**src/rtl/sound_pkg.sv**
```systemverilog
// Shared types and tone durations for the logo sound sequencer.
package sound_pkg;

  typedef enum logic [1:0] {
    PING = 2'd0,
    PONG = 2'd1,
    GO   = 2'd2,
    STOP = 2'd3
  } snd_code_t;

  typedef enum logic [1:0] {
    IDLE = 2'd0,
    LOAD = 2'd1,
    PLAY = 2'd2,
    GAP  = 2'd3
  } state_t;

  // Tone durations in ticks
  localparam int unsigned DUR_PING = 50;
  localparam int unsigned DUR_PONG = 50;
  localparam int unsigned DUR_GO   = 200;
  localparam int unsigned DUR_STOP = 300;
  localparam int unsigned DUR_MAX  = DUR_STOP;

  function automatic int unsigned dur_of(snd_code_t code);
    unique case (code)
      PING:    dur_of = DUR_PING;
      PONG:    dur_of = DUR_PONG;
      GO:      dur_of = DUR_GO;
      default: dur_of = DUR_STOP;
    endcase
  endfunction

endpackage

```
**src/rtl/snd_fifo.sv**
```systemverilog
// Small synchronous request FIFO; pointers carry an extra wrap bit to tell full from empty.
module snd_fifo
  import sound_pkg::*;
#(
  parameter int unsigned DEPTH = 4
) (
  input  logic      clk,
  input  logic      clr,
  input  logic      push,
  input  logic      pop,
  input  logic      flush,
  input  snd_code_t din,
  output snd_code_t dout,
  output logic      full,
  output logic      empty
);

  localparam int unsigned AW = $clog2(DEPTH);

  snd_code_t      mem [DEPTH];
  logic [AW:0]    wptr_q, rptr_q;

  assign dout  = mem[rptr_q[AW-1:0]];
  assign empty = (wptr_q == rptr_q);
  assign full  = (wptr_q[AW] != rptr_q[AW]) && (wptr_q[AW-1:0] == rptr_q[AW-1:0]);

  // Pointer update; flush wins over push/pop
  always_ff @(posedge clk or negedge clr) begin
    if (!clr) begin
      wptr_q <= '0;
      rptr_q <= '0;
    end else if (flush) begin
      wptr_q <= '0;
      rptr_q <= '0;
    end else begin
      if (push) wptr_q <= wptr_q + (AW+1)'(1);
      if (pop)  rptr_q <= rptr_q + (AW+1)'(1);
    end
  end

  // Storage; a push into a full FIFO with a same-cycle pop reuses the slot being read
  always_ff @(posedge clk) begin
    if (push && !flush) mem[wptr_q[AW-1:0]] <= din;
  end

endmodule

```
**src/rtl/sound_sched.sv**
```systemverilog
// Logo sound sequencer: queues tone requests and plays them as timed square waves.
module sound_sched
  import sound_pkg::*;
#(
  parameter int unsigned TICK_CYC = 12000,
  parameter int unsigned DEPTH    = 4,
  parameter int unsigned GAP_TK   = 20,
  parameter int unsigned HP_PING  = 6000,
  parameter int unsigned HP_PONG  = 12000,
  parameter int unsigned HP_GO    = 3000,
  parameter int unsigned HP_STOP  = 24000
) (
  input  logic       clk,
  input  logic       clr,
  input  logic       snd_req,
  input  logic [1:0] snd_code,
  input  logic       mute,
  output logic       spk,
  output logic       busy,
  output logic       full,
  output logic       drop,
  output logic [1:0] cur_code
);

  localparam int unsigned HpA   = (HP_PING > HP_PONG) ? HP_PING : HP_PONG;
  localparam int unsigned HpB   = (HP_GO > HP_STOP) ? HP_GO : HP_STOP;
  localparam int unsigned HpMax = (HpA > HpB) ? HpA : HpB;
  localparam int unsigned TkMax = (DUR_MAX > GAP_TK) ? DUR_MAX : GAP_TK;
  localparam int unsigned HW    = $clog2(HpMax + 1);
  localparam int unsigned TW    = $clog2(TkMax + 1);
  localparam int unsigned PW    = $clog2(TICK_CYC + 1);

  state_t          state_q;
  snd_code_t       cur_q, head;
  logic            stop_pend_q, tone_q, drop_q;
  logic [PW-1:0]   pre_q;
  logic [TW-1:0]   tk_q;
  logic [HW-1:0]   hp_q, hp_sel;
  logic            stop_req, norm_req, push, pop, fifo_full, fifo_empty, tick;
  logic [TW-1:0]   dur_last, gap_last;

  assign stop_req = snd_req && (snd_code_t'(snd_code) == STOP);
  assign norm_req = snd_req && (snd_code_t'(snd_code) != STOP);
  // Loading a non-stop entry frees a slot in the same cycle
  assign pop      = (state_q == LOAD) && !stop_pend_q;
  assign push     = norm_req && (!fifo_full || pop);
  assign tick     = (pre_q == PW'(TICK_CYC - 1));
  assign dur_last = TW'(dur_of(cur_q) - 1);
  assign gap_last = TW'(GAP_TK - 1);

  snd_fifo #(
    .DEPTH (DEPTH)
  ) u_fifo (
    .clk   (clk),
    .clr   (clr),
    .push  (push),
    .pop   (pop),
    .flush (stop_req),
    .din   (snd_code_t'(snd_code)),
    .dout  (head),
    .full  (fifo_full),
    .empty (fifo_empty)
  );

  // Half-period select for the tone currently loaded
  always_comb begin
    hp_sel = HW'(HP_PING);
    unique case (cur_q)
      PING: hp_sel = HW'(HP_PING);
      PONG: hp_sel = HW'(HP_PONG);
      GO:   hp_sel = HW'(HP_GO);
      STOP: hp_sel = HW'(HP_STOP);
    endcase
  end

  // Sequencer FSM with prescaler, duration counter and square-wave generator
  always_ff @(posedge clk or negedge clr) begin
    if (!clr) begin
      state_q     <= IDLE;
      cur_q       <= PING;
      stop_pend_q <= 1'b0;
      tone_q      <= 1'b0;
      drop_q      <= 1'b0;
      pre_q       <= '0;
      tk_q        <= '0;
      hp_q        <= '0;
    end else begin
      drop_q <= norm_req && fifo_full && !pop;
      if (stop_req) begin
        // Stop preempts everything and restarts even if already playing stop
        state_q     <= LOAD;
        cur_q       <= STOP;
        stop_pend_q <= 1'b1;
        tone_q      <= 1'b0;
        pre_q       <= '0;
        tk_q        <= '0;
        hp_q        <= '0;
      end else begin
        unique case (state_q)
          IDLE: begin
            if (!fifo_empty || push) state_q <= LOAD;
          end
          LOAD: begin
            if (!stop_pend_q) cur_q <= head;
            stop_pend_q <= 1'b0;
            tone_q      <= 1'b0;
            pre_q       <= '0;
            tk_q        <= '0;
            hp_q        <= '0;
            state_q     <= PLAY;
          end
          PLAY: begin
            if (hp_q == hp_sel - HW'(1)) begin
              hp_q   <= '0;
              tone_q <= ~tone_q;
            end else begin
              hp_q <= hp_q + HW'(1);
            end
            pre_q <= tick ? '0 : pre_q + PW'(1);
            if (tick) begin
              if (tk_q == dur_last) begin
                // Later assignments override the toggle above
                state_q <= GAP;
                tk_q    <= '0;
                tone_q  <= 1'b0;
                hp_q    <= '0;
              end else begin
                tk_q <= tk_q + TW'(1);
              end
            end
          end
          GAP: begin
            pre_q <= tick ? '0 : pre_q + PW'(1);
            if (tick) begin
              if (tk_q == gap_last) begin
                tk_q    <= '0;
                state_q <= fifo_empty ? IDLE : LOAD;
              end else begin
                tk_q <= tk_q + TW'(1);
              end
            end
          end
        endcase
      end
    end
  end

  assign spk      = tone_q & ~mute;
  assign busy     = (state_q != IDLE) || !fifo_empty;
  assign full     = fifo_full;
  assign drop     = drop_q;
  assign cur_code = cur_q;

endmodule
```
**config.mk**
```make
export PLATFORM = asap7
export DESIGN_NAME = sound_sched
export DESIGN_NICKNAME = d
export VERILOG_FILES = /design/src/rtl/sound_pkg.sv /design/src/rtl/snd_fifo.sv /design/src/rtl/sound_sched.sv
export SDC_FILE = /design/constraint.sdc
export NUM_CORES = 1
export LEC_CHECK = 0
export ABC_AREA = 1
export BUFFER_PORTS_ARGS = -buffer_cell BUFx2_ASAP7_75t_R
export CAP_MARGIN = 20
export CORE_MARGIN = 1
export CORE_UTILIZATION = 63
export CORNER = WC
export CTS_CLUSTER_DIAMETER = 5
export DETAILED_ROUTE_END_ITERATION = 8
export PLACE_DENSITY = 0.82
export SLEW_MARGIN = 20
export SYNTH_ARGS = -nofsm -noshare
export SYNTH_HDL_FRONTEND = slang
export SYNTH_HIERARCHICAL = 1
export SYNTH_MINIMUM_KEEP_SIZE = 0
export SYNTH_SLANG_ARGS = --single-unit
```
**constraint.sdc**
```tcl
# times in ps, capacitances in fF
create_clock -name clk -period 630 [get_ports clk]
set_clock_uncertainty 20 [all_clocks]
set_input_delay 0 -clock clk [delete_from_list [all_inputs] [get_ports clk]]
set_output_delay 0 -clock clk [all_outputs]
set_load 2 [all_outputs]
```
==> qor.csv, run 1 <==
stage,metric,value,unit
run_status,status,completed,
critical_path,crit path max fanout,14,
sta,max-slew violation count,0,
clock_tree,clock root buffer,BUFx4,
synth,Ys Warns,33,
synth,top_reg_cell synth,DFFASRHQNx1,
route,Via density,6.63,
final_layout,post-route insts no fill,723,
route,post-route ant nets,0,
final_layout,share of layout cells above drive strength 1,22.0,%
route,WL/cell,1.74,microns
die,# rows,39,
critical_path,Worst path slowest cell,DFFASRHQNx1,
route,drt drc,0,
route,via count,4793,
clock_tree,CTS Buffer Depth,2,
route,final WL,1.26,mm
run,Max Cap Viol,0,
synth,synth top area cells,"DFFASRHQNx1 (26%), NAND2x1 (11%), NOR2x1 (8.1%)",
die,die height,12.8,microns
critical_path,CP arrival,605,ps
sta,setup TNS,0,ps
synth,Post-synth ARST share,86.4,%
place,Post-Place Setup Slack,64.8,ps
synth,top cell type's share of synthesized area,26.5,%
synth,cell area after synthesis,73.0,sq um
critical_path,Reg2Reg Depth,10,
sta,Fin Hold WS,11.2,ps
route,drt pass-1 iters,6,
synth,register area share after synthesis,29.7,%
sta,Tcrit/Tclk final,90.6,%
power,Total Power,0.372,mW
critical_path,CP top delay family,simple AND/OR/NAND/NOR gates,
die,Initial Util,64.9,%
clock_tree,"CTS clk-pin slew, worst paths",30,ps
synth,"flops & latches, synth",59,
die,DIE WIDTH,12.8,microns
critical_path,R2R Path End,hp_q[1]$_DFFE_PN0P_,
global_routing,first-pass GRT wire length,2.12,mm
sta,Final WS setup,59.4,ps
final_layout,Finished Core Util,70.2,%
clock_tree,# resized after CTS,0,
clock_tree,CTS tree,built,
global_routing,number of global-route vias before repair,4516,
clock_tree,Clock Sinks,59,
critical_path,worst setup path class,flop to flop,
power,Pwr per Cell Area,4700,nW/um^2
global_routing,Total GRT Usage,9.94,%
synth,average cell area after synthesis,0.130,sq um
final_layout,fin nets,646,
synth,Syn Inst Count,561,
place,dpl hpwl,981,microns
critical_path,most used cell along the critical path,NAND2x2,
place,Placed Area,76.2,sq um
critical_path,CP Capture Type,flop,
final_layout,final instance area,79.1,sq um
critical_path,worst reg2reg startpoint,cur_code[0]$_DFFE_PN0P_,
sta,slew margin rel.,32.8,%
place,GP Congestion,0.561,
place,placed cell count,691,
sta,min cycle time layout,571,ps
critical_path,Reg2Reg Setup Slack,59,ps
place,Port Buffers,11,
power,Leak,820,nW
synth,most frequent cell after synthesis,NAND2x1,
global_routing,largest net degree at the start of global routing,32,
critical_path,crit start category,flop,
die,Core ar.,113,sq um
min_path,worst hold path class,primary input to async pin,
clock_tree,H-tree Lvls,3,
sta,worst slew pin tran,215,ps
final_layout,area added between synthesis and finish,8.29,%
route,initial DRC count,70,
sta,RSZ-0062 raised after global routing,false,
die,die area,163,sq um
clock_tree,cts bufs inserted,9,
synth,cell accounting for the most synthesized area,DFFASRHQNx1,
final_layout,# diodes,0,
sta,highest clock rate,1750,MHz
critical_path,CP peak stage delay,155,ps
critical_path,critical path required time,664,ps
critical_path,WP buf/inv,2,
critical_path,CP cell instances,BUFx2 -> NAND2x2 -> NOR2x1 -> NAND2x1 -> NAND2x1 -> NAND3x1 -> INVx2 -> NAND2x2 -> NAND2x2 -> AOI21x1,
power,Max VDD drop,2150,uV
global_routing,Overflow after GRT,0,
synth,Synth cell types,38,
sta,final setup fails,0,
clock_tree,clock latency on the worst-skew pair,90,ps
synth,list of most frequent post-synthesis cells,"NAND2x1 (89), INVx1 (70), NOR2x1 (68)",
die,Top Ports,12,
sta,Hold Fails Final Rpt,0,
logic make-up after synthesis:
| logic type | synth area share, % |
|---|---|
| xor gates and xnor gates | 6.21 |
| other | 0.120 |
| AOI/OAI and AO/OA | 17.3 |
| and+or+nand+nor | 37.7 |
| DFF | 29.7 |
| buffers and inverters | 8.97 |
power by group:
group,total [mW],internal [mW],switching [mW]
combinational,0.188,0.0695,0.117
sequential,0.117,0.0955,0.0214
clock,0.0669,0.0354,0.0315
worst max path at each step:
stage	slack [ps]	endpoint	cells after the start	start
floorplan	136	u_fifo/wptr_q[2]$_DFFE_PN0P_	11	state_q[0]$_DFFE_PN0P_
global placement	73	hp_q[12]$_DFFE_PN0P_	10	cur_code[0]$_DFFE_PN0P_
detailed placement	65	hp_q[12]$_DFFE_PN0P_	10	cur_code[0]$_DFFE_PN0P_
CTS	64	hp_q[1]$_DFFE_PN0P_	10	cur_code[0]$_DFFE_PN0P_
global route	37	hp_q[11]$_DFFE_PN0P_	10	cur_code[0]$_DFFE_PN0P_
finish	59	hp_q[1]$_DFFE_PN0P_	10	cur_code[0]$_DFFE_PN0P_
cell usage in the layout, fill, tap and decap left out:
cell type	instances
NAND2x1	89
INVx1	70
AND2x2	17
DFFASRHQNx1	51
AO21x2	1
OR4x1	1
NOR2x2	12
INVx2	7
OR2x2	2
TIEHIx1	51
BUFx2	37
AO22x2	1
NAND3x1	26
INVx4	2
INVx5	1
INVx3	4
OA211x2	1
AO21x1	23
AOI21x1	32
DFFHQNx1	8
NOR2x1	68
XOR2x2	21
XOR2x1	2
AOI211x1	5
BUFx4	9
NOR3x1	9
OR3x1	7
OAI21x1	42
AND3x1	15
XNOR2x2	4
XNOR2x1	1
BUFx4f	1
NAND2x2	15
NAND3x2	2
AOI22x1	3
BUFx10	2
OA21x2	3
area by class of cell:
| class | instances | area, sq um |
|---|---|---|
| Multi-Input combinational cell | 402 | 44.7 |
| Fill cell | 580 | 33.5 |
| Sequential cell | 59 | 21.7 |
| Inverter | 81 | 3.82 |
| Timing Repair Buffer | 36 | 2.62 |
| Tap cell | 78 | 2.27 |
| Tie cell | 51 | 2.23 |
| Clock buffer | 13 | 1.52 |
| Clock inverter | 3 | 0.219 |
worst register-to-register path, stage by stage, from the launching register on:
cell	delay, ps
DFFASRHQNx1	155
BUFx2	84
NAND2x2	43
NOR2x1	25
NAND2x1	23
NAND2x1	23
NAND3x1	37
INVx2	27
NAND2x2	22
NAND2x2	45
AOI21x1	34
sequential cells by signal, indices dropped and copies added (netlist names), 2 cells and up:
| name | count |
|---|---|
| tk_q | 9 |
| u_fifo/wptr_q | 3 |
| u_fifo/mem | 8 |
| hp_q | 15 |
| state_q | 2 |
| cur_code | 2 |
| pre_q | 14 |
| u_fifo/rptr_q | 3 |
timing repair:
item | CTS | global route
hold buffers | 16 | 0
hold endpoints to repair | 49 | 0
setup buffers | 0 | 0
per-layer routing:
layer	wire (microns)	part of all wire, %	vias up	GRT usage (%)
M1	-	-	1868	-
M2	463	37	2689	22.3
M3	673	53	210	21.6
M4	99	7.9	26	2.06
M5	22	1.7	0	2.18
M6	0	0	0	0
M7	0	0	-	0
Note: power is estimated with default switching activity, not from simulation.
==> run 2: changes to the inputs <==
- BUFFER_PORTS_ARGS: -buffer_cell BUFx2_ASAP7_75t_R -> not set
- CORE_UTILIZATION: 63 -> 69
- DONT_BUFFER_PORTS: not set -> 1
- GPL_TIMING_DRIVEN: not set -> 0
- PLACE_DENSITY: 0.82 -> 0.88
- clock period: 630 -> 730 ps (I/O delays scaled with it)
==> qor.csv, run 2 (synthesis gave the netlist of run 1 again) <==
stage,metric,value,unit,change
global_routing,number of global-route vias before repair,4616,,+2.2%
route,post-route ant nets,0,,unchanged
critical_path,worst reg2reg startpoint,state_q[0]$_DFFE_PN0P_,,
route,drt drc,0,,unchanged
min_path,worst hold path class,primary input to async pin,,
die,die area,151,sq um,-7.4%
place,Port Buffers,0,,-11
power,Max VDD drop,1800,uV,-16%
die,die height,12.3,microns,-3.8%
final_layout,Top reg by flops,hp_q,,
sta,final setup fails,0,,unchanged
sta,max-slew violation count,0,,unchanged
final_layout,post-route insts no fill,727,,+0.55%
clock_tree,clock latency on the worst-skew pair,96,ps,+6 ps
die,Core ar.,102,sq um,-9.0%
place,Placed Area,77.3,sq um,+1.5%
die,# rows,37,,-5.1%
global_routing,largest net degree at the start of global routing,52,,+63%
final_layout,Largest register FFs,15,,unchanged
power,Pwr per Cell Area,4120,nW/um^2,-12%
clock_tree,"CTS clk-pin slew, worst paths",50,ps,+20 ps
clock_tree,CTS tree,built,,
route,WL/cell,1.84,microns,+5.6%
place,placed cell count,684,,-1.0%
final_layout,"commonest non-fill, non-tap cells in the layout","NAND2x1 (89), INVx1 (70), NOR2x1 (68), DFFASRHQNx1 (51), TIEHIx1 (51)",,
final_layout,share of layout cells above drive strength 1,23.0,%,+0.96 points
route,final WL,1.34,mm,+6.2%
final_layout,final instance area,81.1,sq um,+2.5%
sta,worst slew pin tran,117,ps,-97.9 ps
sta,slew margin rel.,63.4,%,+31 points
final_layout,Largest regs,"hp_q: 15 flops, pre_q: 14 flops, tk_q: 9 flops",,
critical_path,crit path max fanout,10,,-4
clock_tree,CTS Buffer Depth,2,,unchanged
global_routing,Total GRT Usage,11.4,%,+1.4 points
route,Via density,6.78,,+2.3%
run_status,status,completed,,
sta,RSZ-0062 raised after global routing,false,,
critical_path,crit start category,flop,,
sta,Hold Fails Final Rpt,0,,unchanged
critical_path,CP arrival,647,ps,+41 ps
critical_path,worst setup path class,flop to flop,,
critical_path,R2R Path End,u_fifo/mem[3][0]$_DFFE_PP_,,
critical_path,Reg2Reg Setup Slack,138,ps,+79 ps
route,via count,4929,,+2.8%
power,Total Power,0.334,mW,-10%
run,Max Cap Viol,0,,unchanged
final_layout,# diodes,0,,unchanged
critical_path,critical path required time,785,ps,+120 ps
die,Initial Util,71.2,%,+6.4 points
power,Leak,891,nW,+8.7%
global_routing,Overflow after GRT,0,,unchanged
route,initial DRC count,112,,+60%
clock_tree,Clock Sinks,59,,unchanged
sta,highest clock rate,1690,MHz,-3.6%
place,GP Congestion,0.535,,-4.6%
critical_path,CP Capture Type,flop,,
place,dpl hpwl,984,microns,+0.33%
clock_tree,CTS Hold Bufs,27,,+11
final_layout,area added between synthesis and finish,11.0,%,
clock_tree,clock root buffer,BUFx2,,
die,DIE WIDTH,12.3,microns,-3.8%
global_routing,first-pass GRT wire length,2.20,mm,+3.8%
critical_path,Reg2Reg Depth,13,,+3
clock_tree,cts bufs inserted,9,,unchanged
route,drt pass-1 iters,3,,-3
clock_tree,H-tree Lvls,3,,unchanged
final_layout,# fillers,466,,-20%
clock_tree,Setup Buffers After CTS,0,,unchanged
sta,min cycle time layout,592,ps,+21.1 ps
sta,setup TNS,0,ps,unchanged
final_layout,fin nets,654,,+1.2%
final_layout,"commonest non-fill, non-tap cell in the layout",NAND2x1,,
sta,Tcrit/Tclk final,81.1,%,-9.5 points
die,Top Ports,12,,unchanged
final_layout,Finished Core Util,79.1,%,+8.9 points
[run 2: cell count changes in the layout (fill, tap and decap cells not counted), sizes merged]
cell,delta
BUF,+8
[run 2: report_power, final]
part | switching (mW) | total [mW] | internal, mW
clock | 0.0280 | 0.0535 | 0.0255
combinational | 0.110 | 0.182 | 0.0715
sequential | 0.0164 | 0.0986 | 0.0821
total | 0.154 | 0.334 | 0.179
[run 2: metal layers]
layer | wire length [microns] | part of all wire (%) | GRT usage [%] | vias up
M5 | 22 | 1.6 | 2.12 | 0
M1 | - | - | - | 1883
M2 | 480 | 36 | 26.0 | 2752
M6 | 0 | 0 | 0 | 0
M3 | 712 | 53 | 24.5 | 267
M7 | 0 | 0 | 0 | -
M4 | 121 | 9.1 | 2.63 | 27
[run 2: worst max-delay path by stage]
| stage | startpoint | endpoint | cells after the start |
|---|---|---|---|
| after floorplan | state_q[0]$_DFFE_PN0P_ | u_fifo/wptr_q[2]$_DFFE_PN0P_ | 11 |
| final | state_q[0]$_DFFE_PN0P_ | u_fifo/mem[3][0]$_DFFE_PP_ | 13 |
| after global routing | state_q[0]$_DFFE_PN0P_ | u_fifo/mem[3][0]$_DFFE_PP_ | 13 |
| after CTS | state_q[0]$_DFFE_PN0P_ | u_fifo/mem[3][0]$_DFFE_PP_ | 13 |
| after detailed placement | state_q[0]$_DFFE_PN0P_ | u_fifo/wptr_q[2]$_DFFE_PN0P_ | 11 |
| after global placement | state_q[0]$_DFFE_PN0P_ | u_fifo/wptr_q[2]$_DFFE_PN0P_ | 11 |
[run 2: critical path, stage by stage, from the launching register on]
cell and delay [ps]:
DFFASRHQNx1 138, INVx2 42, NAND2x2 30, NOR2x2 35
INVx1 27, AND2x2 41, NOR2x2 32, INVx2 21
NOR2x2 41, BUFx12f 45, NAND3x1 15, BUFx2 35
NAND2x2 17, BUFx2 26
[run 2: per-stage QoR]
| stage | setup slack (ps) | hold WS, ps |
|---|---|---|
| after floorplan | 236 | -48.2 |
| after global placement | 203 | -46.6 |
| after detailed placement | 200 | -46.8 |
| after CTS | 150 | 9.07 |
| after global routing | 122 | 7.46 |
| final | 138 | 10.2 |
[run 2: area by class of cell]
cell class / instances / area [sq um] / area share, %
clock buffer: 13 / 1.36 / 1.67
inverter: 81 / 3.82 / 4.71
timing repair buffer: 27 / 2.17 / 2.68
clock inverter: 3 / 0.233 / 0.288
multi-input combinational: 402 / 44.7 / 55.2
tap: 74 / 2.16 / 2.66
tie: 51 / 2.23 / 2.75
buffer: 17 / 2.73 / 3.36
sequential: 59 / 21.7 / 26.7
==> run 3: changes to the inputs <==
- CORE_UTILIZATION: 69 -> 58
- PLACE_DENSITY: 0.88 -> 0.79
- clock period: 730 -> 537 ps (I/O delays scaled with it)
==> qor.csv, run 3 (synthesis gave the netlist of run 1 again) <==
stage,metric,value,unit,change
clock_tree,clock root buffer,BUFx4,,
sta,slew margin rel.,63.9,%,+0.52 points
route,initial DRC count,62,,-45%
die,Core ar.,124,sq um,+21%
route,drt pass-1 iters,4,,+1
sta,final setup fails,0,,unchanged
final_layout,final instance area,81.6,sq um,+0.59%
route,final WL,1.25,mm,-6.2%
place,Port Buffers,0,,unchanged
power,Total Power,0.462,mW,+38%
route,drt drc,0,,unchanged
route,WL/cell,1.71,microns,-7.1%
clock_tree,Clock Sinks,59,,unchanged
sta,worst slew pin tran,116,ps,-1.67 ps
sta,Hold Fails Final Rpt,0,,unchanged
run,Max Cap Viol,0,,unchanged
global_routing,GRT M3 Usage,20.2,%,-4.3 points
global_routing,Overflow after GRT,0,,unchanged
sta,highest clock rate,1940,MHz,+15%
final_layout,Top reg by flops,hp_q,,
final_layout,register area,21.7,sq um,unchanged
route,Via density,6.38,,-5.8%
final_layout,fin nets,653,,-0.15%
final_layout,# diodes,0,,unchanged
route,wire length on M2,473,microns,-1.5%
run_status,status,completed,,
final_layout,Largest regs,"hp_q: 15 flops, pre_q: 14 flops, tk_q: 9 flops",,
critical_path,CP Capture Type,flop,,
global_routing,first-pass GRT wire length,2.13,mm,-3.0%
final_layout,Finished Core Util,65.9,%,-13 points
final_layout,share of layout cells above drive strength 1,22.9,%,-0.12 points
place,Post-Place Setup Slack,-0.622,ps,-200 ps
global_routing,GR Util M4,1.65,%,-0.98 points
route,M4 WL,78,microns,-36%
critical_path,CP arrival,551,ps,-95 ps
die,# rows,41,,+11%
sta,min cycle time layout,514,ps,-77.4 ps
global_routing,number of global-route vias before repair,4578,,-0.82%
sta,RSZ-0062 raised after global routing,false,,
global_routing,GRT Max-Usage Layer,M2,,
clock_tree,"CTS clk-pin slew, worst paths",31,ps,-19 ps
place,Placed Area,77.6,sq um,+0.30%
power,Max VDD drop,2760,uV,+53%
sta,Tcrit/Tclk final,95.8,%,+15 points
route,M3 Wirelength,678,microns,-4.8%
final_layout,# fillers,650,,+39%
place,dpl hpwl,961,microns,-2.4%
power,Pwr per Cell Area,5660,nW/um^2,+37%
min_path,worst hold path class,primary input to flop,,
clock_tree,cts bufs inserted,9,,unchanged
final_layout,"commonest non-fill, non-tap cell in the layout",NAND2x1,,
die,die height,13.2,microns,+7.6%
clock_tree,clock latency on the worst-skew pair,92,ps,-3 ps
route,post-route ant nets,0,,unchanged
critical_path,crit path max fanout,10,,unchanged
final_layout,area added between synthesis and finish,11.7,%,
final_layout,Multi-input gate area,44.7,sq um,unchanged
clock_tree,H-tree Lvls,3,,unchanged
critical_path,worst setup path class,flop to flop,,
die,Initial Util,59.0,%,-12 points
die,Top Ports,12,,unchanged
final_layout,Largest register FFs,15,,unchanged
global_routing,largest net degree at the start of global routing,52,,unchanged
critical_path,critical path required time,574,ps,-211 ps
power,Leak,898,nW,+0.76%
clock_tree,CTS tree,built,,
sta,Fin Hold WS,7.32,ps,-2.90 ps
sta,Final WS setup,22.7,ps,-116 ps
route,via count,4686,,-4.9%
critical_path,crit start category,flop,,
clock_tree,CTS Buffer Depth,2,,unchanged
place,GP Congestion,0.520,,-2.9%
global_routing,GRT M2 Usage,21.1,%,-4.9 points
die,DIE WIDTH,13.2,microns,+7.6%
sta,max-slew violation count,0,,unchanged
global_routing,Total GRT Usage,9.36,%,-2.0 points
final_layout,"commonest non-fill, non-tap cells in the layout","NAND2x1 (89), INVx1 (70), NOR2x1 (68), DFFASRHQNx1 (51), TIEHIx1 (51)",,
die,die area,175,sq um,+16%
run 3: cell types whose count changed in the layout (fill, tap and decap cells not counted):
| cell | previous run | this run |
|---|---|---|
| BUFx2 | 39 | 29 |
| BUFx4 | 0 | 10 |
| BUFx8 | 6 | 2 |
| BUFx4f | 1 | 3 |
| BUFx24 | 0 | 1 |
| INVx3 | 3 | 4 |
| INVx4 | 3 | 2 |
run 3: layout make-up:
class,count,area share [%]
Buffer,16,3.24
Clock buffer,13,2.07
Clock inverter,3,0.268
Inverter,81,4.68
Multi-Input combinational cell,402,54.8
Sequential cell,59,26.6
Tap cell,82,2.93
Tie cell,51,2.74
Timing Repair Buffer,27,2.68
run 3: critical path, cell delays in order, from the launching register on:
cell and delay, ps:
DFFASRHQNx1 107, BUFx12f 42, INVx5 28, NOR2x2 31
NAND2x1 25, OAI21x1 28, NAND2x1 26, NOR2x1 21
AOI21x1 38, NAND2x2 41, BUFx12f 42, AOI21x1 19
run 3: power breakdown:
group / total [mW] / leakage, nW / internal (mW) / switching [mW]
Combinational: 0.244 / 737 / 0.0971 / 0.146
Clock: 0.0865 / 33.4 / 0.0477 / 0.0387
Sequential: 0.131 / 128 / 0.112 / 0.0193
Total: 0.462 / 898 / 0.257 / 0.204
run 3: path summary, 6_finish.rpt:
kind                       cells after the start              endpoint                    start  slack, ps
max                                           11   hp_q[1]$_DFFE_PN0P_  cur_code[0]$_DFFE_PN0P_         23
min                                            5        drop$_DFF_PN0_              snd_code[0]          7
max reg2reg                                   11   hp_q[1]$_DFFE_PN0P_  cur_code[0]$_DFFE_PN0P_         23
min reg2reg                                    1  pre_q[1]$_DFFE_PN0P_     pre_q[1]$_DFFE_PN0P_         75
max in group asynchronous                      6  pre_q[8]$_DFFE_PN0P_                      clr        429
min in group asynchronous                      6    tone_q$_DFFE_PN0P_                      clr         16
run 3: layer usage:
layer | vias to the layer above | part of all wire, %
M5 | 0 | 2.0
M7 | - | 0
M6 | 0 | 0
M2 | 2606 | 38
M1 | 1883 | -
M3 | 172 | 54
M4 | 25 | 6.2
run 3: per-stage QoR:
| stage | setup TNS, ps | instances |
|---|---|---|
| after global placement | 0 | 692 |
| final | 0 | 734 |
| after global routing | 0 | 734 |
| after detailed placement | -0.622 | 692 |
| after CTS | 0 | 733 |
| after floorplan | 0 | 610 |
run 3: what timing repair did:
action | in CTS | in global routing
setup buffers | 2 | 2
pin swaps | 0 | 0
gates cloned | 0 | 0
hold buffers | 23 | 0
endpoints found under the setup margin | 1 | 6
endpoints found under the hold margin | 87 | 0
